The PDK used here is ASAP7 with modified .lib files: the timing, capacitance and power values were changed, while the .lef, .gds and wire RC files are unchanged. All results below are for the modified .lib, and differ from what the original PDK gives.

### src/rtl/tetris_pkg.sv
// Shared definitions for the Tetris game controller: state encoding, collision
// check opcodes, key codes and board geometry.
package tetris_pkg;

  typedef enum logic [3:0] {
    ST_IDLE  = 4'd0,
    ST_SPAWN = 4'd1,
    ST_WAIT  = 4'd2,
    ST_CHECK = 4'd3,
    ST_APPLY = 4'd4,
    ST_LOCK  = 4'd5,
    ST_CLEAR = 4'd6,
    ST_SCORE = 4'd7,
    ST_OVER  = 4'd8
  } state_t;

  typedef enum logic [2:0] {
    OP_NONE  = 3'd0,
    OP_CW    = 3'd1,
    OP_CCW   = 3'd2,
    OP_LEFT  = 3'd3,
    OP_RIGHT = 3'd4,
    OP_DOWN  = 3'd5,
    OP_SPAWN = 3'd7
  } chk_op_t;

  localparam logic [2:0] KEY_RESTART = 3'd1;
  localparam logic [2:0] KEY_DROP    = 3'd2;
  localparam logic [2:0] KEY_CW      = 3'd3;
  localparam logic [2:0] KEY_CCW     = 3'd4;
  localparam logic [2:0] KEY_LEFT    = 3'd5;
  localparam logic [2:0] KEY_RIGHT   = 3'd6;

  localparam int BOARD_W = 10;
  localparam int BOARD_H = 20;
  localparam int SPAWN_X = 6;
  localparam int SPAWN_Y = 24;

  // Keys that are queued for WAIT; restart is acted on directly, 0 and 7 are ignored.
  function automatic logic is_move_key(input logic [2:0] code);
    is_move_key = (code >= KEY_DROP) && (code <= KEY_RIGHT);
  endfunction

  function automatic chk_op_t key_to_op(input logic [2:0] code);
    case (code)
      KEY_CW:    key_to_op = OP_CW;
      KEY_CCW:   key_to_op = OP_CCW;
      KEY_LEFT:  key_to_op = OP_LEFT;
      KEY_RIGHT: key_to_op = OP_RIGHT;
      default:   key_to_op = OP_DOWN;
    endcase
  endfunction

endpackage

### src/rtl/tetris_input_buf.sv
// One-entry key buffer plus the gravity tick divider and its pending flag.
module tetris_input_buf
  import tetris_pkg::*;
#(
  parameter int GRAVITY_TICKS = 100,
  parameter int CNT_W         = 8
) (
  input  logic       clk,
  input  logic       rst_n,
  input  logic       flush,
  input  logic       key_valid,
  input  logic [2:0] key_code,
  input  logic       tick,
  input  logic       cnt_en,
  input  logic       consume,
  input  logic       pend_clr,
  output logic       buf_valid,
  output logic [2:0] buf_code,
  output logic       grav_pending
);

  localparam logic [CNT_W-1:0] LAST = CNT_W'(GRAVITY_TICKS - 1);

  logic [CNT_W-1:0] grav_cnt;
  logic             wrap;

  assign wrap = tick && cnt_en && (grav_cnt == LAST);

  always_ff @(posedge clk or negedge rst_n) begin
    if (!rst_n) begin
      buf_valid    <= 1'b0;
      buf_code     <= 3'd0;
      grav_cnt     <= '0;
      grav_pending <= 1'b0;
    end else if (flush) begin
      buf_valid    <= 1'b0;
      grav_cnt     <= '0;
      grav_pending <= 1'b0;
    end else begin
      // A key arriving while the entry is occupied (even in the consume cycle) is lost.
      if (consume) begin
        buf_valid <= 1'b0;
      end else if (!buf_valid && key_valid && is_move_key(key_code)) begin
        buf_valid <= 1'b1;
        buf_code  <= key_code;
      end
      if (tick && cnt_en) begin
        grav_cnt <= wrap ? '0 : grav_cnt + CNT_W'(1);
      end
      if (wrap) begin
        grav_pending <= 1'b1;
      end else if (pend_clr) begin
        grav_pending <= 1'b0;
      end
    end
  end

endmodule

### src/rtl/tetris_game_ctrl.sv
// Game sequencer: spawn, move/rotate, gravity, hard drop, lock, row clearing,
// scoring and game-over, sharing one collision checker and one row eliminator.
module tetris_game_ctrl
  import tetris_pkg::*;
#(
  parameter int GRAVITY_TICKS = 100,
  parameter int CNT_W         = 8,
  parameter int MAX_CLEAR     = 4
) (
  input  logic       clk,
  input  logic       rst_n,
  input  logic       tick,
  input  logic       key_valid,
  input  logic [2:0] key_code,
  output logic       chk_req,
  output logic [2:0] chk_op,
  input  logic       chk_ack,
  input  logic       chk_ok,
  output logic       apply,
  output logic       lock,
  output logic       clr_board,
  output logic       row_req,
  input  logic       row_ack,
  input  logic       row_hit,
  output logic       score_hit,
  output logic [2:0] lines,
  output logic       game_over,
  output logic [3:0] state
);

  localparam logic [2:0] MAX_C = 3'(MAX_CLEAR);

  state_t     state_q, state_d;
  chk_op_t    op_q, op_d;
  logic       drop_q, drop_d;
  logic [2:0] cnt_q, cnt_d;
  logic [2:0] lines_q, lines_d;
  logic       row_gap_q, row_gap_d;

  logic       restart;
  logic       buf_valid;
  logic [2:0] buf_code;
  logic       grav_pending;
  logic       consume;
  logic       grav_take;
  logic       cnt_en;
  logic       pend_clr;

  assign restart  = key_valid && (key_code == KEY_RESTART);
  assign cnt_en   = state_q inside {ST_WAIT, ST_CHECK, ST_APPLY, ST_CLEAR};
  assign pend_clr = grav_take || ((state_d == ST_SPAWN) && (state_q != ST_SPAWN));

  tetris_input_buf #(
    .GRAVITY_TICKS(GRAVITY_TICKS),
    .CNT_W        (CNT_W)
  ) u_input_buf (
    .clk         (clk),
    .rst_n       (rst_n),
    .flush       (restart),
    .key_valid   (key_valid),
    .key_code    (key_code),
    .tick        (tick),
    .cnt_en      (cnt_en),
    .consume     (consume),
    .pend_clr    (pend_clr),
    .buf_valid   (buf_valid),
    .buf_code    (buf_code),
    .grav_pending(grav_pending)
  );

  always_ff @(posedge clk or negedge rst_n) begin
    if (!rst_n) begin
      state_q   <= ST_IDLE;
      op_q      <= OP_NONE;
      drop_q    <= 1'b0;
      cnt_q     <= 3'd0;
      lines_q   <= 3'd0;
      row_gap_q <= 1'b0;
    end else begin
      state_q   <= state_d;
      op_q      <= op_d;
      drop_q    <= drop_d;
      cnt_q     <= cnt_d;
      lines_q   <= lines_d;
      row_gap_q <= row_gap_d;
    end
  end

  // Handshakes: a request is held with a stable opcode until ack is seen high
  // in a cycle where the request is high; it is low in the following cycle.
  // Ack while the request is low is ignored. A restart key drops any request
  // in its own cycle and wins over a simultaneous ack.
  always_comb begin
    state_d   = state_q;
    op_d      = op_q;
    drop_d    = drop_q;
    cnt_d     = cnt_q;
    lines_d   = lines_q;
    row_gap_d = 1'b0;
    consume   = 1'b0;
    grav_take = 1'b0;
    chk_req   = 1'b0;
    row_req   = 1'b0;
    apply     = 1'b0;
    lock      = 1'b0;
    clr_board = 1'b0;
    score_hit = 1'b0;

    if (restart) begin
      clr_board = 1'b1;
      state_d   = ST_SPAWN;
      op_d      = OP_SPAWN;
      drop_d    = 1'b0;
      cnt_d     = 3'd0;
    end else begin
      case (state_q)
        ST_SPAWN: begin
          chk_req = 1'b1;
          if (chk_ack) state_d = chk_ok ? ST_APPLY : ST_OVER;
        end
        ST_WAIT: begin
          if (buf_valid) begin
            consume = 1'b1;
            state_d = ST_CHECK;
            op_d    = key_to_op(buf_code);
            drop_d  = (buf_code == KEY_DROP);
          end else if (grav_pending) begin
            grav_take = 1'b1;
            state_d   = ST_CHECK;
            op_d      = OP_DOWN;
          end
        end
        ST_CHECK: begin
          chk_req = 1'b1;
          if (chk_ack) begin
            if (chk_ok) begin
              state_d = ST_APPLY;
            end else if (op_q == OP_DOWN) begin
              state_d = ST_LOCK;
              drop_d  = 1'b0;
            end else begin
              state_d = ST_WAIT;
            end
          end
        end
        ST_APPLY: begin
          apply   = 1'b1;
          state_d = drop_q ? ST_CHECK : ST_WAIT;
        end
        ST_LOCK: begin
          lock    = 1'b1;
          cnt_d   = 3'd0;
          state_d = ST_CLEAR;
        end
        ST_CLEAR: begin
          // row_gap_q forces one idle cycle between consecutive row requests.
          row_req = !row_gap_q;
          if (!row_gap_q && row_ack) begin
            if (row_hit) cnt_d = cnt_q + 3'd1;
            if (row_hit && ((cnt_q + 3'd1) < MAX_C)) row_gap_d = 1'b1;
            else                                     state_d   = ST_SCORE;
          end
        end
        ST_SCORE: begin
          lines_d   = cnt_q;
          score_hit = (cnt_q != 3'd0);
          state_d   = ST_SPAWN;
          op_d      = OP_SPAWN;
        end
        default: ;
      endcase
    end
  end

  assign chk_op    = (state_q inside {ST_SPAWN, ST_CHECK, ST_APPLY}) ? op_q : OP_NONE;
  assign lines     = lines_q;
  assign game_over = (state_q == ST_OVER);
  assign state     = state_q;

endmodule

### config.mk
export PLATFORM = asap7
export DESIGN_NAME = tetris_game_ctrl
export DESIGN_NICKNAME = d
export VERILOG_FILES = /design/src/rtl/tetris_pkg.sv /design/src/rtl/tetris_input_buf.sv /design/src/rtl/tetris_game_ctrl.sv
export SDC_FILE = /design/constraint.sdc
export NUM_CORES = 1
export LEC_CHECK = 0
export BC_NLDM_LIB_FILES = /design/modified/asap7sc7p5t_AO_RVT_FF_nldm_211120.lib /design/modified/asap7sc7p5t_INVBUF_RVT_FF_nldm_220122.lib /design/modified/asap7sc7p5t_OA_RVT_FF_nldm_211120.lib /design/modified/asap7sc7p5t_SIMPLE_RVT_FF_nldm_211120.lib /design/modified/asap7sc7p5t_SEQ_RVT_FF_nldm_220123.lib
export BUFFER_PORTS_ARGS = -buffer_cell BUFx2_ASAP7_75t_R
export CAP_MARGIN = 20
export CORE_MARGIN = 0.5
export CORE_UTILIZATION = 60
export CORNER = BC
export DETAILED_ROUTE_END_ITERATION = 8
export HOLD_SLACK_MARGIN = 8.0
export PLACE_DENSITY = 0.88
export SYNTH_ARGS = -nofsm -noshare
export SYNTH_HDL_FRONTEND = slang
export SYNTH_SLANG_ARGS = --single-unit
### constraint.sdc
# times in ps, capacitances in fF
create_clock -name clk -period 560 [get_ports clk]
set_clock_uncertainty 15 [all_clocks]
set_input_delay 0 -clock clk [delete_from_list [all_inputs] [get_ports clk]]
set_output_delay 0 -clock clk [all_outputs]
set_load 1 [all_outputs]
### asap7_excerpts/config.mk
# Some lines of asap7/config.mk
# The design's config.mk overrides what is set with ?=.
export DONT_USE_CELLS          = *x1p*_ASAP7* *xp*_ASAP7*
export DONT_USE_CELLS          += SDF* ICG*
export PLACE_DENSITY ?= 0.60
export MIN_ROUTING_LAYER       ?= M2
export MIN_CLK_ROUTING_LAYER   ?= M4
export MAX_ROUTING_LAYER       ?= M7
### asap7_excerpts/tech.lef
# Some lines of asap7/lef/asap7_tech_1x_201209.lef
LAYER M2
  TYPE ROUTING ;
  DIRECTION HORIZONTAL ;
  WIDTH 0.018 ;
  PITCH 0.045 0.036 ;
END M2
LAYER M3
  TYPE ROUTING ;
  DIRECTION VERTICAL ;
  PITCH 0.036 ;
  WIDTH 0.018 ;
END M3
LAYER M4
  TYPE ROUTING ;
  DIRECTION HORIZONTAL ;
  PITCH 0.048 ;
  WIDTH 0.024 ;
END M4
LAYER M5
  TYPE ROUTING ;
  DIRECTION VERTICAL ;
  PITCH 0.048 ;
  WIDTH 0.024 ;
END M5
LAYER M6
  TYPE ROUTING ;
  DIRECTION HORIZONTAL ;
  PITCH 0.064 ;
  WIDTH 0.032 ;
END M6
LAYER M7
  TYPE ROUTING ;
  DIRECTION VERTICAL ;
  PITCH 0.064 ;
  WIDTH 0.032 ;
  TYPE ROUTING ;
  DIRECTION VERTICAL ;
END M7
# Some lines of asap7/lef/asap7sc7p5t_28_R_1x_220121a.lef
SITE asap7sc7p5t
  CLASS CORE ;
  SIZE 0.054 BY 0.270 ;
END asap7sc7p5t
### asap7_excerpts/setRC.tcl
# Some lines of asap7/setRC.tcl
# Resistance in kohm and capacitance in fF, per um of wire. Final timing uses extracted values instead.
set_layer_rc -layer M2 -resistance 4.62311E-02 -capacitance 1.84542E-01
set_layer_rc -layer M3 -resistance 3.63251E-02 -capacitance 1.53955E-01
set_layer_rc -layer M4 -resistance 2.03083E-02 -capacitance 1.89434E-01
set_layer_rc -layer M5 -resistance 1.93005E-02 -capacitance 1.71593E-01
set_layer_rc -layer M6 -resistance 1.18619E-02 -capacitance 1.76146E-01
set_layer_rc -layer M7 -resistance 1.25311E-02 -capacitance 1.47030E-01
set_wire_rc -signal -resistance 3.23151E-02 -capacitance 1.73323E-01
set_wire_rc -clock -resistance 5.13971E-02 -capacitance 1.44549E-01
### asap7_excerpts/modified/cells.lib
/* modified .lib: these are not the original PDK's values */
/* Excerpt of the modified library that the flow read. Cells: for some kinds of gate, the type with
   the most total area after synthesis of run 1. Some cells of the worst setup path after layout of
   run 1 are included. Some of that path's arcs have their delay table, with only the index points
   near the path's slews and loads. The other tables are samples, cut to their first index points.
   Units and nominal conditions, the same in each file, are given once. Everything else is left out.
   */
/* /design/modified/asap7sc7p5t_AO_RVT_FF_nldm_211120.lib (modified) */
library (asap7sc7p5t_AO_RVT_FF_nldm_211120) {
  delay_model : table_lookup;
  capacitive_load_unit (1,ff);
  leakage_power_unit : "1pW";
  time_unit : "1ps";
  voltage_unit : "1V";
  nom_voltage : 0.77;
  lu_table_template (delay_template_7x7_x1) {
    variable_1 : input_net_transition;
    variable_2 : total_output_net_capacitance;
  }
  power_lut_template (power_template_7x7_x1) {
    variable_1 : input_transition_time;
    variable_2 : total_output_net_capacitance;
  }
  cell (AO21x1_ASAP7_75t_R) {
    area : 0.08748;
    leakage_power () {
      value : 60.6912;
    }
    pin (Y) {
      direction : output;
      function : "(A1 * A2) + (B)";
      timing () {
        related_pin : "A2";
        timing_sense : positive_unate;
        timing_type : combinational;
        cell_rise (delay_template_7x7_x1) {
          index_1 ("5, 10");
          index_2 ("0.72, 1.44");
          values ( \
            "11.5232, 13.6346", \
            "12.8089, 14.9175" \
          );
        }
      }
      internal_power () {
        related_pin : "B";
        when : "(!A1 * !A2)";
        rise_power (power_template_7x7_x1) {
          index_1 ("5, 10, 20");
          index_2 ("0.72, 1.44, 2.88");
          values ( \
            "0.0722465, 0.0756453, 0.0785929", \
            "0.0687776, 0.0715743, 0.0746251", \
            "0.0667464, 0.0692816, 0.0725035" \
          );
        }
      }
    }
    pin (A1) {
      direction : input;
      capacitance : 0.78741;
    }
    pin (A2) {
      direction : input;
      capacitance : 0.8054;
    }
    pin (B) {
      direction : input;
      capacitance : 0.805768;
    }
  }
}
/* /design/modified/asap7sc7p5t_INVBUF_RVT_FF_nldm_220122.lib (modified) */
library (asap7sc7p5t_INVBUF_RVT_FF_nldm_211120) {
  lu_table_template (delay_template_7x7_x1) {
    variable_1 : input_net_transition;
    variable_2 : total_output_net_capacitance;
  }
  cell (BUFx2_ASAP7_75t_R) {
    area : 0.0729;
    pin (Y) {
      direction : output;
      function : "A";
      timing () {
        related_pin : "A";
        timing_sense : positive_unate;
        timing_type : combinational;
        cell_rise (delay_template_7x7_x1) {
          index_1 ("5, 10, 20, 40");
          index_2 ("1.44, 2.88, 5.76");
          values ( \
            "8.34145, 9.84477, 12.5105", \
            "9.34375, 10.8432, 13.5106", \
            "11.12, 12.6101, 15.2707", \
            "13.5315, 15.0696, 17.739" \
          );
        }
      }
    }
    pin (A) {
      direction : input;
      capacitance : 0.605894;
    }
  }
  cell (BUFx6f_ASAP7_75t_R) {
    area : 0.1458;
    leakage_power () {
      value : 164.386;
    }
    pin (Y) {
      direction : output;
      function : "A";
    }
    pin (A) {
      direction : input;
      capacitance : 1.39982;
    }
  }
  cell (INVx1_ASAP7_75t_R) {
    area : 0.04374;
    leakage_power () {
      value : 21.8529;
    }
    pin (Y) {
      direction : output;
      function : "!A";
      timing () {
        related_pin : "A";
        timing_sense : negative_unate;
        timing_type : combinational;
        cell_rise (delay_template_7x7_x1) {
          index_1 ("5, 10, 20");
          index_2 ("0.72, 1.44, 2.88");
          values ( \
            "4.47881, 6.18182, 9.51658", \
            "5.75337, 7.632, 10.9517", \
            "7.55712, 10.0525, 13.9846" \
          );
        }
      }
    }
    pin (A) {
      direction : input;
      capacitance : 0.950365;
    }
  }
}
/* /design/modified/asap7sc7p5t_OA_RVT_FF_nldm_211120.lib (modified) */
library (asap7sc7p5t_OA_RVT_FF_nldm_211120) {
  lu_table_template (delay_template_7x7_x1) {
    variable_1 : input_net_transition;
    variable_2 : total_output_net_capacitance;
  }
  power_lut_template (power_template_7x7_x1) {
    variable_1 : input_transition_time;
    variable_2 : total_output_net_capacitance;
  }
  cell (OA21x2_ASAP7_75t_R) {
    area : 0.10206;
    leakage_power () {
      value : 118.393;
    }
    pin (Y) {
      direction : output;
      function : "(A1 * B) + (A2 * B)";
      timing () {
        related_pin : "A1";
        timing_sense : positive_unate;
        timing_type : combinational;
        cell_rise (delay_template_7x7_x1) {
          index_1 ("5, 10, 20");
          index_2 ("1.44, 2.88");
          values ( \
            "18.1471, 21.0833", \
            "19.8428, 22.7797", \
            "23.0938, 26.0005" \
          );
        }
      }
      internal_power () {
        related_pin : "B";
        when : "(!A1 * A2)";
        rise_power (power_template_7x7_x1) {
          index_1 ("5, 10");
          index_2 ("1.44, 2.88");
          values ( \
            "0.190146, 0.198946", \
            "0.184979, 0.193195" \
          );
        }
      }
    }
    pin (A1) {
      direction : input;
      capacitance : 0.939903;
    }
    pin (A2) {
      direction : input;
      capacitance : 0.985705;
    }
    pin (B) {
      direction : input;
      capacitance : 0.967208;
    }
  }
}
/* /design/modified/asap7sc7p5t_SIMPLE_RVT_FF_nldm_211120.lib (modified) */
library (asap7sc7p5t_SIMPLE_RVT_FF_nldm_250407) {
  lu_table_template (delay_template_7x7) {
    variable_1 : input_net_transition;
    variable_2 : total_output_net_capacitance;
  }
  cell (AND2x2_ASAP7_75t_R) {
    area : 0.08748;
    cell_leakage_power : 75.8533;
    leakage_power () {
      value : 75.8533;
    }
    pin (Y) {
      direction : output;
      function : "(A * B)";
      timing () {
        related_pin : "B";
        timing_sense : positive_unate;
        timing_type : combinational;
        cell_rise (delay_template_7x7) {
          index_1 ("80, 160, 320");
          index_2 ("2.88, 5.76");
          values ( \
            "31.7341, 36.5246", \
            "37.8892, 42.8028", \
            "44.8695, 50.1824" \
          );
        }
      }
    }
    pin (A) {
      direction : input;
      capacitance : 0.706909;
    }
    pin (B) {
      direction : input;
      capacitance : 0.721264;
    }
  }
  cell (AND4x1_ASAP7_75t_R) {
    area : 0.10206;
    pin (Y) {
      direction : output;
      function : "(A * B * C * D)";
      timing () {
        related_pin : "D";
        timing_sense : positive_unate;
        timing_type : combinational;
        cell_rise (delay_template_7x7) {
          index_1 ("20, 40, 80");
          index_2 ("0.72, 1.44, 2.88, 5.76, 11.52");
          values ( \
            "25.0319, 28.1466, 33.3655, 42.4398, 59.2141", \
            "26.5829, 29.7747, 35.0796, 44.2448, 61.0804", \
            "28.8892, 32.1463, 37.5386, 46.8032, 63.781" \
          );
        }
      }
    }
    pin (A) {
      direction : input;
      capacitance : 0.821987;
    }
    pin (B) {
      direction : input;
      capacitance : 0.767324;
    }
    pin (C) {
      direction : input;
      capacitance : 0.765139;
    }
    pin (D) {
      direction : input;
      capacitance : 0.78757;
    }
  }
  cell (NAND2x1_ASAP7_75t_R) {
    area : 0.08748;
    cell_leakage_power : 41.623;
    leakage_power () {
      value : 41.623;
    }
    pin (Y) {
      direction : output;
      function : "(!A) + (!B)";
      timing () {
        related_pin : "A";
        timing_sense : negative_unate;
        timing_type : combinational;
        cell_rise (delay_template_7x7) {
          index_1 ("5, 10, 20");
          index_2 ("0.72, 1.44, 2.88");
          values ( \
            "4.88561, 6.14704, 8.59906", \
            "5.91821, 7.18717, 9.65588", \
            "7.74541, 9.25527, 11.8213" \
          );
        }
      }
    }
    pin (A) {
      direction : input;
      capacitance : 1.59689;
    }
    pin (B) {
      direction : input;
      capacitance : 1.59921;
    }
  }
  cell (NOR2x1_ASAP7_75t_R) {
    area : 0.08748;
    cell_leakage_power : 22.019;
    leakage_power () {
      value : 22.019;
    }
    pin (Y) {
      direction : output;
      function : "(!A * !B)";
      timing () {
        related_pin : "A";
        timing_sense : negative_unate;
        timing_type : combinational;
        cell_rise (delay_template_7x7) {
          index_1 ("5, 10, 20");
          index_2 ("0.72, 1.44, 2.88");
          values ( \
            "6.17799, 7.89804, 11.2622", \
            "7.28769, 9.06264, 12.4437", \
            "8.71734, 10.8336, 14.5904" \
          );
        }
      }
    }
    pin (A) {
      direction : input;
      capacitance : 1.48164;
    }
    pin (B) {
      direction : input;
      capacitance : 1.5017;
    }
  }
  cell (OR4x1_ASAP7_75t_R) {
    area : 0.10206;
    cell_leakage_power : 51.2176;
    leakage_power () {
      value : 51.2176;
    }
    pin (Y) {
      direction : output;
      function : "(A) + (B) + (C) + (D)";
      timing () {
        related_pin : "A";
        timing_sense : positive_unate;
        timing_type : combinational;
        cell_rise (delay_template_7x7) {
          index_1 ("5, 10, 20");
          index_2 ("0.72, 1.44, 2.88");
          values ( \
            "8.35735, 10.0829, 13.3191", \
            "9.55147, 11.2791, 14.5248", \
            "11.1975, 12.9596, 16.2329" \
          );
        }
      }
    }
    pin (A) {
      direction : input;
      capacitance : 0.775177;
    }
    pin (B) {
      direction : input;
      capacitance : 0.724101;
    }
    pin (C) {
      direction : input;
      capacitance : 0.722554;
    }
    pin (D) {
      direction : input;
      capacitance : 0.743923;
    }
  }
  cell (TIEHIx1_ASAP7_75t_R) {
    area : 0.04374;
    cell_leakage_power : 0.44972;
    leakage_power () {
      value : 0.44972;
    }
    pin (H) {
      direction : output;
      function : "1";
    }
  }
  cell (XNOR2x2_ASAP7_75t_R) {
    area : 0.16038;
    cell_leakage_power : 91.0754;
    leakage_power () {
      value : 91.0754;
    }
    pin (Y) {
      direction : output;
      function : "(A * B) + (!A * !B)";
      timing () {
        related_pin : "A";
        timing_sense : non_unate;
        timing_type : combinational;
        cell_rise (delay_template_7x7) {
          index_1 ("5, 10");
          index_2 ("1.44, 2.88");
          values ( \
            "16.5882, 18.4022", \
            "17.5126, 19.3308" \
          );
        }
      }
    }
    pin (A) {
      direction : input;
      capacitance : 1.17964;
    }
    pin (B) {
      direction : input;
      capacitance : 1.10563;
    }
  }
}
/* /design/modified/asap7sc7p5t_SEQ_RVT_FF_nldm_220123.lib (modified) */
library (asap7sc7p5t_SEQ_RVT_FF_nldm_220123) {
  lu_table_template (delay_template_7x7) {
    variable_1 : input_net_transition;
    variable_2 : total_output_net_capacitance;
  }
  power_lut_template (passive_power_template_7x1) {
    variable_1 : input_transition_time;
  }
  cell (DFFASRHQNx1_ASAP7_75t_R) {
    area : 0.37908;
    leakage_power () {
      value : 163.977;
    }
    pin (QN) {
      direction : output;
      function : "IQN";
      timing () {
        related_pin : "CLK";
        timing_sense : non_unate;
        timing_type : rising_edge;
        cell_rise (delay_template_7x7) {
          index_1 ("20, 40");
          index_2 ("11.52, 23.04");
          values ( \
            "76.7139, 107.432", \
            "80.6348, 111.372" \
          );
        }
      }
    }
    pin (CLK) {
      direction : input;
      capacitance : 0.513215;
      internal_power () {
        when : "(!D * !RESETN * !SETN * !QN)";
        rise_power (passive_power_template_7x1) {
          index_1 ("5, 10");
          values ( \
            "0.29436, 0.290101" \
          );
        }
      }
    }
    pin (D) {
      direction : input;
      capacitance : 0.635898;
    }
    pin (RESETN) {
      direction : input;
      capacitance : 0.818967;
    }
    pin (SETN) {
      direction : input;
      capacitance : 1.18775;
    }
    ff (IQN,IQNN) {
      clear : "!SETN";
      clocked_on : "CLK";
      next_state : "!D";
      preset : "!RESETN";
    }
  }
}
(results with the modified .lib)
== The excerpt's cells in the synthesized netlist of run 1 ==
Instances and area
  DFFASRHQNx1: count 28, total area 10.614 um^2
  AO21x1: count 20, total area 1.750 um^2
  OA21x2: count 13, total area 1.327 um^2
  AND2x2: count 13, total area 1.137 um^2
  INVx1: count 24, total area 1.050 um^2
  NAND2x1: count 12, total area 1.050 um^2
  NOR2x1: count 12, total area 1.050 um^2
  AND4x1: count 8, total area 0.816 um^2
  OR4x1: count 7, total area 0.714 um^2
  BUFx6f: count 4, total area 0.583 um^2
  BUFx2: count 6, total area 0.437 um^2
  XNOR2x2: count 2, total area 0.321 um^2
  TIEHIx1: count 1, total area 0.044 um^2
  types not in the excerpt (23): count 67, total area 7.159 um^2
  all cells: count 217, total area 28.052 um^2

== Cell delays on the worst setup path of the routed design of run 1 ==
Loads are pin plus wire capacitance. Wire resistance can move a delay away from a plain table lookup.
Start of the path
  kind: register to register
  clock arrival at the launching flip-flop: 25.6 ps
Arcs
  DFFASRHQNx1: pins CLK -> QN, transitions rise -> rise, wire delay to the input 0.0 ps, input slew 24.8 ps, fanout 16, load 18.56 fF, cell delay 94.3 ps
  AND2x2: pins B -> Y, transitions rise -> rise, wire delay to the input 4.2 ps, input slew 124.4 ps, fanout 5, load 5.11 fF, cell delay 38.7 ps
  AND4x1: pins D -> Y, transitions rise -> rise, wire delay to the input 0.6 ps, input slew 23.4 ps, fanout 4, load 3.68 fF, cell delay 36.0 ps
  AND4x1: pins D -> Y, transitions rise -> rise, wire delay to the input 0.2 ps, input slew 31.9 ps, fanout 1, load 0.69 fF, cell delay 25.8 ps
  BUFx2: pins A -> Y, transitions rise -> rise, wire delay to the input 0.1 ps, input slew 11.3 ps, fanout 1, load 0.65 fF, cell delay 8.7 ps
  BUFx2: pins A -> Y, transitions rise -> rise, wire delay to the input 0.0 ps, input slew 3.5 ps, fanout 3, load 2.29 fF, cell delay 8.9 ps
  AO21x1: pins A2 -> Y, transitions rise -> rise, wire delay to the input 0.1 ps, input slew 6.6 ps, fanout 1, load 0.73 fF, cell delay 11.9 ps
  BUFx2: pins A -> Y, transitions rise -> rise, wire delay to the input 0.1 ps, input slew 7.8 ps, fanout 1, load 0.70 fF, cell delay 8.1 ps
At the end point
  data arrival time: 263.4 ps
  data required time: 559.5 ps
  setup slack: 296.1 ps

(results with the modified .lib)
==> metrics list, run 1 <==
- Run status: completed
* Cells after Synth: 217
- Effective utilization at floorplan: 61.57%
- After floorplanning, the core was sized to cover 45.56 µm².
* Synthesized cell area: 28.05 µm²
- Setup Buffers After CTS: 0
- In this run the worst path has a maximum fanout of 16.
* Share of Yosys cell area claimed by the top area cell type: between 30% and 40%
- By area the synthesized netlist is led by DFFASRHQNx1 (38%), AO21x1 (6.2%), OA21x2 (4.7%).
- CTS sink cnt: 28
* Number of global-route vias before repair: 2160
- Final hold violations: 0
- In the routed design, unresolved DRC markers number 0.
- The count of nets left with antenna violations once routing finished came out at 0.
- Slew Viols, Final: 0
- Setup repair after global routing left no endpoint under its margin.
- Number of fillers in the final layout: 235
* Number of antenna cells inserted: 0
- Total vias in the final route: 2331
- Most used flip-flop cell after synthesis: DFFASRHQNx1
- After clock tree synthesis, the clock-pin slew on the worst setup and hold paths is around 25 ps.
- From left edge to right edge, the die measures 7.837 µm.
* Number of clock buffers inserted by TritonCTS: 3
- At the pin with the least slew margin, the transition time is 124.5 ps.
* Critical Setup Path Class: reg2reg
- Hold WC Path Type: in2reg
- Area delta synth->final: 24.43%
* Library cells used by synthesis: 36
* IR Drop Worst-Case VDD: ~2.6 mV
* Global router's overall resource usage: between 10% and 20%
- Min cycle time layout: 263.9 ps
* Wire length reported by the detailed router: between 500 and 600 µm
* IO Port Bufs: 27
* Cell with the most instances after synthesis: DFFASRHQNx1
- Fraction of layout cells with a size suffix above 1: 40.91%
- Static leakage power: around 14 nW
* Period utilisation layout: 47.13%
* WP buf/inv: 3
- Static timing analysis puts the maximum clock frequency at 3789 MHz.
- HPWL Detailed: 368.5 µm
- Top cells by instance count after synthesis: DFFASRHQNx1 (28), INVx1 (24), AO21x1 (20)
- On the worst path, the slowest cell contributes a delay of between 90 and 100 ps.
- Headroom to the max-slew limit: 61.09%
* Pin count of the biggest net entering global routing: 29
* Global placer's final weighted congestion: 0.5169
* Wire length of the first global-routing pass: 953 µm
- Total Die Area: 61.42 µm²
* Critical path launch point: state[3]$_DFF_PN0_
* Cell family with most CP delay: simple AND/OR/NAND/NOR gates
- Final setup vio count: 0
* H-Tree Depth: 1
- Of the synthesized area, sequential elements account for 37.84%.
- After floorplanning, the core was divided into 25 placement rows.
- Die outline height: roughly 7.8 µm
- Across the run, the number of max-cap violations was 0.
* Library cell used as clock root buffer: BUFx2
* Critical path data required time: 559 ps
- Number of nets in the layout: 320
- Sum of overflow across all layers after global routing: 0
- After detailed routing, the number of vias per cell comes to between 6 and 7.
- Setup TNS after final layout: 0 ps
- Hold-fix buffers at CTS: just under 50
* Count of pins on the block boundary: 28
- Critical register-to-register path startpoint: state[3]$_DFF_PN0_
* Skew-Pair Late Insertion Delay: around 26 ps
* Critical path startpoint category: flop
- The startpoint identified for the worst hold timing path is row_hit.
* Number of storage elements in the synthesis netlist: 28
* Deepest clock path buffer count: 2
* Cell repeated most along the worst path: BUFx2
* Number of warnings printed during yosys synthesis: 1
- The first routing iteration left a little over 70 violations.
- For this design, the slowest cell found on the critical path is DFFASRHQNx1.
* CTS tree: done
- Cells fill ~77% of the core in the end.
- Critical path capture point type: flop
- Averaged over all synthesized cells, the footprint is 0.1293 µm².
- Power spread over the standard cell area amounts to 12380 nW/µm².
- Arrival time of the worst setup path: around 260 ps
- After synthesis, the share of flip-flops with an asynchronous set or reset is 100.0%.
* Cell type with the highest aggregate area in the netlist: DFFASRHQNx1
* Cell chain of the critical path: AND2x2 -> AND4x1 -> AND4x1 -> BUFx2 -> BUFx2 -> AO21x1 -> BUFx2
* Routed wire per std cell: 1.640 µm
- After clock tree synthesis, the repair step resized 0 gates.
- Initial DRT Pass Iterations: 4
## kinds of logic (layout without fill, tap and decap cells)
| logic type | Yosys count | after routing | share of synthesized area (%) |
|---|---|---|---|
| buf+inv | 46 | 110 | 11.07 |
| other cells | 1 | 28 | 0.1559 |
| xor+xnor | 4 | 4 | 2.287 |
| compound gates | 51 | 51 | 19.44 |
| simple gates | 87 | 87 | 29.21 |
| flops | 28 | 28 | 37.84 |
## flip-flops by register name (all words and copies together) (netlist names)
| register | flops |
|---|---|
| cnt_q | 3 |
| row_gap_q | 1 |
| u_input_buf.grav_cnt | 8 |
| u_input_buf.buf_valid | 1 |
| u_input_buf.grav_pending | 1 |
| state | 4 |
| lines | 3 |
| u_input_buf.buf_code | 3 |
| op_q | 3 |
| drop_q | 1 |
## per-stage QoR
step	hold WS (ps)	area, µm²	power [mW]	setup WS (ps)	cells
after detailed placement	-10.68	31.06	0.3763	310.0	305
after global routing	9.702	34.90	0.4445	292.0	358
final	8.647	34.90	0.4321	296.1	358
after CTS	8.051	34.90	0.4261	300.0	358
after floorplan	-31.90	29.23	0.3522	350.6	244
after global placement	-10.77	31.06	0.3738	311.2	305
## tightest hold or removal path: cells and delay by family
family / cells / cell delay (ps)
buffers and inverters: 5 / 40
AOI/OAI and AO/OA: 1 / 13
and+or+nand+nor: 1 / 11
## path summary, 6_finish.rpt
check | to | cells past startpoint | slack, ps
min | cnt_q[2]$_DFFE_PN0P_ | 7 | 9
max | cnt_q[0]$_DFFE_PN0P_ | 7 | 296
max in group asynchronous | u_input_buf.grav_cnt[3]$_DFFE_PN0P_ | 8 | 504
min in group asynchronous | cnt_q[0]$_DFFE_PN0P_ | 8 | 9
min reg2reg | lines[2]$_DFFE_PN0P_ | 2 | 36
max reg2reg | cnt_q[0]$_DFFE_PN0P_ | 7 | 296
## final cells by class
type | instances | area [µm²] | share of cell area (%)
clock buffer | 3 | 0.2187 | 0.6266
inverter | 30 | 1.502 | 4.302
timing repair buffer | 76 | 5.540 | 15.87
clock inverter | 1 | 0.05832 | 0.1671
tap | 50 | 1.458 | 4.177
tie | 28 | 1.225 | 3.509
sequential | 28 | 10.61 | 30.41
multi-input combinational | 142 | 14.29 | 40.94
## layout by cell type, fill, tap and decap left out, types with 6 or more instances in the layout
master | synthesis | routed
AO21x1 | 20 | 20
OA21x2 | 13 | 13
OR3x1 | 7 | 7
AND4x1 | 8 | 8
AND3x1 | 13 | 13
NAND2x1 | 12 | 12
TIEHIx1 | 1 | 28
OR5x1 | 6 | 6
AND2x2 | 13 | 13
INVx1 | 24 | 24
BUFx2 | 6 | 79
DFFASRHQNx1 | 28 | 28
NOR2x1 | 12 | 12
OR4x1 | 7 | 7
## report_power, final
group	internal, mW	switching, mW	leakage (nW)
combinational	0.114	0.128	10.8
sequential	0.0914	0.0667	2.69
clock	0.00764	0.0248	0.104
total	0.213	0.219	13.6
## layer usage
metal	up-vias	wire length (µm)	track usage, %	share of wire [%]
M7	-	0	0	0
M5	0	17	2.575	2.9
M3	156	329	29.28	56
M6	0	0	0	0
M4	24	52	1.756	8.9
M2	1250	188	27.27	32
M1	901	-	-	-
Note: power is estimated with default switching activity, not from simulation.
==> run 2, diff against run 1 <==
--- a/config.mk
+++ b/config.mk
@@ -9,11 +9,11 @@
 export BUFFER_PORTS_ARGS = -buffer_cell BUFx2_ASAP7_75t_R
 export CAP_MARGIN = 20
 export CORE_MARGIN = 0.5
-export CORE_UTILIZATION = 60
+export CORE_UTILIZATION = 53
 export CORNER = BC
 export DETAILED_ROUTE_END_ITERATION = 8
 export HOLD_SLACK_MARGIN = 8.0
-export PLACE_DENSITY = 0.88
+export PLACE_DENSITY = 0.82
 export SYNTH_ARGS = -nofsm -noshare
 export SYNTH_HDL_FRONTEND = slang
 export SYNTH_SLANG_ARGS = --single-unit
==> constraint.sdc (replaced) <==
# times in ps, capacitances in fF
create_clock -name clk -period 210 [get_ports clk]
set_clock_uncertainty 15 [all_clocks]
set_input_delay 0 -clock clk [delete_from_list [all_inputs] [get_ports clk]]
set_output_delay 0 -clock clk [all_outputs]
set_load 1 [all_outputs]
(results with the modified .lib)
==> run 2 against run 1 <==
Register-to-register slack got worse by 290 ps. Cell count increased by 6.7%. Combinational power increased to 3.4 times the previous value. Sequential share of layout area decreased by 1.9 points. Power increased to 2.9 times the previous value. First-iteration DRC count decreased by 15%. Largest cell class unchanged. Highest routed layer unchanged.
==> metrics list, run 2 (synthesis results as in run 1) <==
* Critical path startpoint category: flop (unchanged)
- The remaining max-slew budget at the tightest pin is 79.63% (was 61.09%).
- Effective utilization at floorplan: 55.64% (was 61.57%)
- Clock group share of total power: 8.4% (was 7.5%)
- R2r endpoint: u_input_buf.grav_cnt[7]$_DFFE_PN0P_ (was cnt_q[0]$_DFFE_PN0P_)
- The maximum ir drop on the vdd rail is 9.163 mV (was 2.581 mV).
- The H-tree depth was 1 (unchanged).
- Number of global-route vias before repair: 2245 (was 2160)
- The routed via count divided by cell count was 6.309 (was 6.511).
- The average detailed-routed wire length per instance came to 1.526 µm (was 1.640 µm).
* Number of nets in the layout: 342 (was 320)
- IO Port Bufs: 27 (unchanged)
- The die area is 68.48 µm² (was 61.42 µm²).
- The number of antenna-violating nets in the routed design is 0 (unchanged).
* Critical register-to-register path startpoint: state[1]$_DFF_PN0_ (was state[3]$_DFF_PN0_)
* Most common library cell in the layout ignoring fill and taps: BUFx2 (unchanged)
- The number of failing hold endpoints at the final stage is 0 (unchanged).
* Final setup vio count: 0 (unchanged)
- Number of design-rule violations left by the first detailed-router iteration: 60 (was 71)
- Fraction of power consumed by sequential logic: 25.9% (was 36.6%)
- Most frequent cells in the layout: BUFx2 (78), DFFASRHQNx1 (28), TIEHIx1 (28) (was BUFx2 (79), DFFASRHQNx1 (28), TIEHIx1 (28)).
* Wire length of the first global-routing pass: 959 µm (was 953 µm)
- Max FFs per register: 8 (unchanged)
- Fraction of the core area covered by cells at the end of the flow: 73.77% (was 76.61%)
* Total power divided by cell area: 33400 nW/µm² (was 12380 nW/µm²)
* Total vias in the final route: 2410 (was 2331)
* Hold WC Path Type: in2async (was in2reg)
- The placed cell area came to 33.13 µm² (was 31.06 µm²).
* Period utilisation layout: 98.85% (was 47.13%)
* Critical path data required time: 208 ps (was 559 ps)
- Critical Setup Path Class: reg2reg (unchanged)
* CTS tree: done (unchanged)
- The largest net degree at the start of global routing is 29 (unchanged).
- The residual DRC count came to 0 (unchanged).
- Non-Filler Cell Area, Final: 37.19 µm² (was 34.90 µm²)
- The area of the core was 50.42 µm² (was 45.56 µm²).
- Global router's overall resource usage: 11.00% (was 12.70%)
- The first-pass iteration count of the detailed router was 4 (unchanged).
- Run status: completed (unchanged).
- The last weighted congestion value of the routability-driven placer is 0.5442 (was 0.5169).
- The number of top-level pins was 28 (unchanged).
- The critical path capture point type is a flop (unchanged).
* Setup repair after global routing missed its margin: no (unchanged)
- Comb power frac: 65.7% (was 55.9%)
- The worst setup timing slack at the placement stage is 4.419 ps (was 310.0 ps).
- Net switching power figure: 592.7 µW (was 219.3 µW)
- Internal Pwr Total: 649.6 µW (was 212.8 µW)
- Static leakage power: 15.22 nW (was 13.57 nW)
* Clock transition at path regs: 24 ps (was 25 ps)
- The data arrival time at the worst-slack endpoint was 206 ps (was 263 ps).
- Largest reg by FF count: u_input_buf.grav_cnt (unchanged)
- The max-slew violation total from the final report came to 0 (unchanged).
- Worst-margin pin slew: 65.18 ps (was 124.5 ps)
* Sw Ratio: 47.71% (was 50.74%)
- The number of diodes came to 0 (unchanged).
* Max FO, Critical Path: 8 (was 16)
* Sum of overflow across all layers after global routing: 0 (unchanged)
* Deepest clock path buffer count: 2 (unchanged)
* Power, Total: 1.242 mW (was 432.1 µW)
- The routed wire length came to 583 µm (was 587 µm).
* Worst R2R Setup Slack: 2 ps (was 296 ps)
- HPWL Detailed: 389.8 µm (was 368.5 µm)
- Library cell used as clock root buffer: BUFx2 (unchanged)
- Highest attainable clock frequency: 4817 MHz (was 3789 MHz)
- The accumulated negative setup slack is 0 ps (unchanged).
- CTS sink cnt: 28 (unchanged)
* Min cycle time layout: 207.6 ps (was 263.9 ps)
- The setup slack after layout was 2.416 ps (was 296.1 ps).
- Die Width: 8.275 µm (was 7.837 µm)
* Die outline height: 8.275 µm (was 7.837 µm)
- The fraction of layout instances using a drive strength above 1 came to 44.85% (was 40.91%).
- The worst-skew pair later-pin latency was 25 ps (was 26 ps).
- Area delta synth->final: 32.59% (was 24.43%)
- Max-cap violation count: 0 (unchanged)
- The number of buffers created by CTS was 3 (unchanged).
- Worst r2r path cells: 7 (unchanged)
- Placement Rows: 26 (was 25)
## run 2: worst max path at each step
stage / startpoint / slack, ps / cells past startpoint / to
after global routing: state[1]$_DFF_PN0_ / 0.5 / 7 / drop_q$_DFFE_PN0P_
after detailed placement: state[1]$_DFF_PN0_ / 4 / 7 / drop_q$_DFFE_PN0P_
after global placement: state[1]$_DFF_PN0_ / 6 / 7 / drop_q$_DFFE_PN0P_
after floorplan: state[2]$_DFF_PN0_ / 0.6 / 7 / u_input_buf.grav_cnt[7]$_DFFE_PN0P_
after CTS: state[1]$_DFF_PN0_ / 2 / 7 / drop_q$_DFFE_PN0P_
final: state[1]$_DFF_PN0_ / 2 / 7 / u_input_buf.grav_cnt[7]$_DFFE_PN0P_
## run 2: through the flow
step           cells  hold WS [ps]
2_1_floorplan    244        -31.90
4_1_cts          380         8.460
6_report         382         8.612
3_5_place_dp     328        -10.87
5_1_grt          382         9.318
3_3_place_gp     328        -11.38
## run 2: final cells by class
class	instances	area (µm²)
clock buffer	4	0.3937
tap	52	1.516
sequential	28	10.61
fill	250	13.22
multi-input combinational	142	14.29
inverter	30	1.502
tie	28	1.225
timing repair buffer	98	7.655
## run 2: power by group through the flow
stage	logic [mW]	registers [mW]	clock network (mW)
after floorplan	0.611	0.328	0
after global placement	0.763	0.325	0
after detailed placement	0.769	0.326	0
after CTS	0.809	0.321	0.103
after global routing	0.850	0.326	0.108
final	0.817	0.322	0.104
## run 2: worst max-delay path, stage by stage (launching register included)
cell	delay, ps
DFFASRHQNx1	50
BUFx3	14
INVx4	8
AND2x4	18
OA211x2	33
AND3x1	25
XNOR2x2	17
AND2x2	14
## run 2: layer usage
| layer | routed length (µm) | GRT usage (%) |
|---|---|---|
| M7 | 0 | 0 |
| M6 | 0 | 0 |
| M5 | 19 | 2.710 |
| M4 | 48 | 1.539 |
| M3 | 318 | 25.02 |
| M2 | 197 | 23.36 |
## run 2: timing repair
item | CTS | global route
gates resized for setup | 0 | 0
setup endpoints to repair | 0 | 2
endpoints found under the hold margin | 41 | 0
setup buffers | 0 | 2
hold buffers | 48 | 0
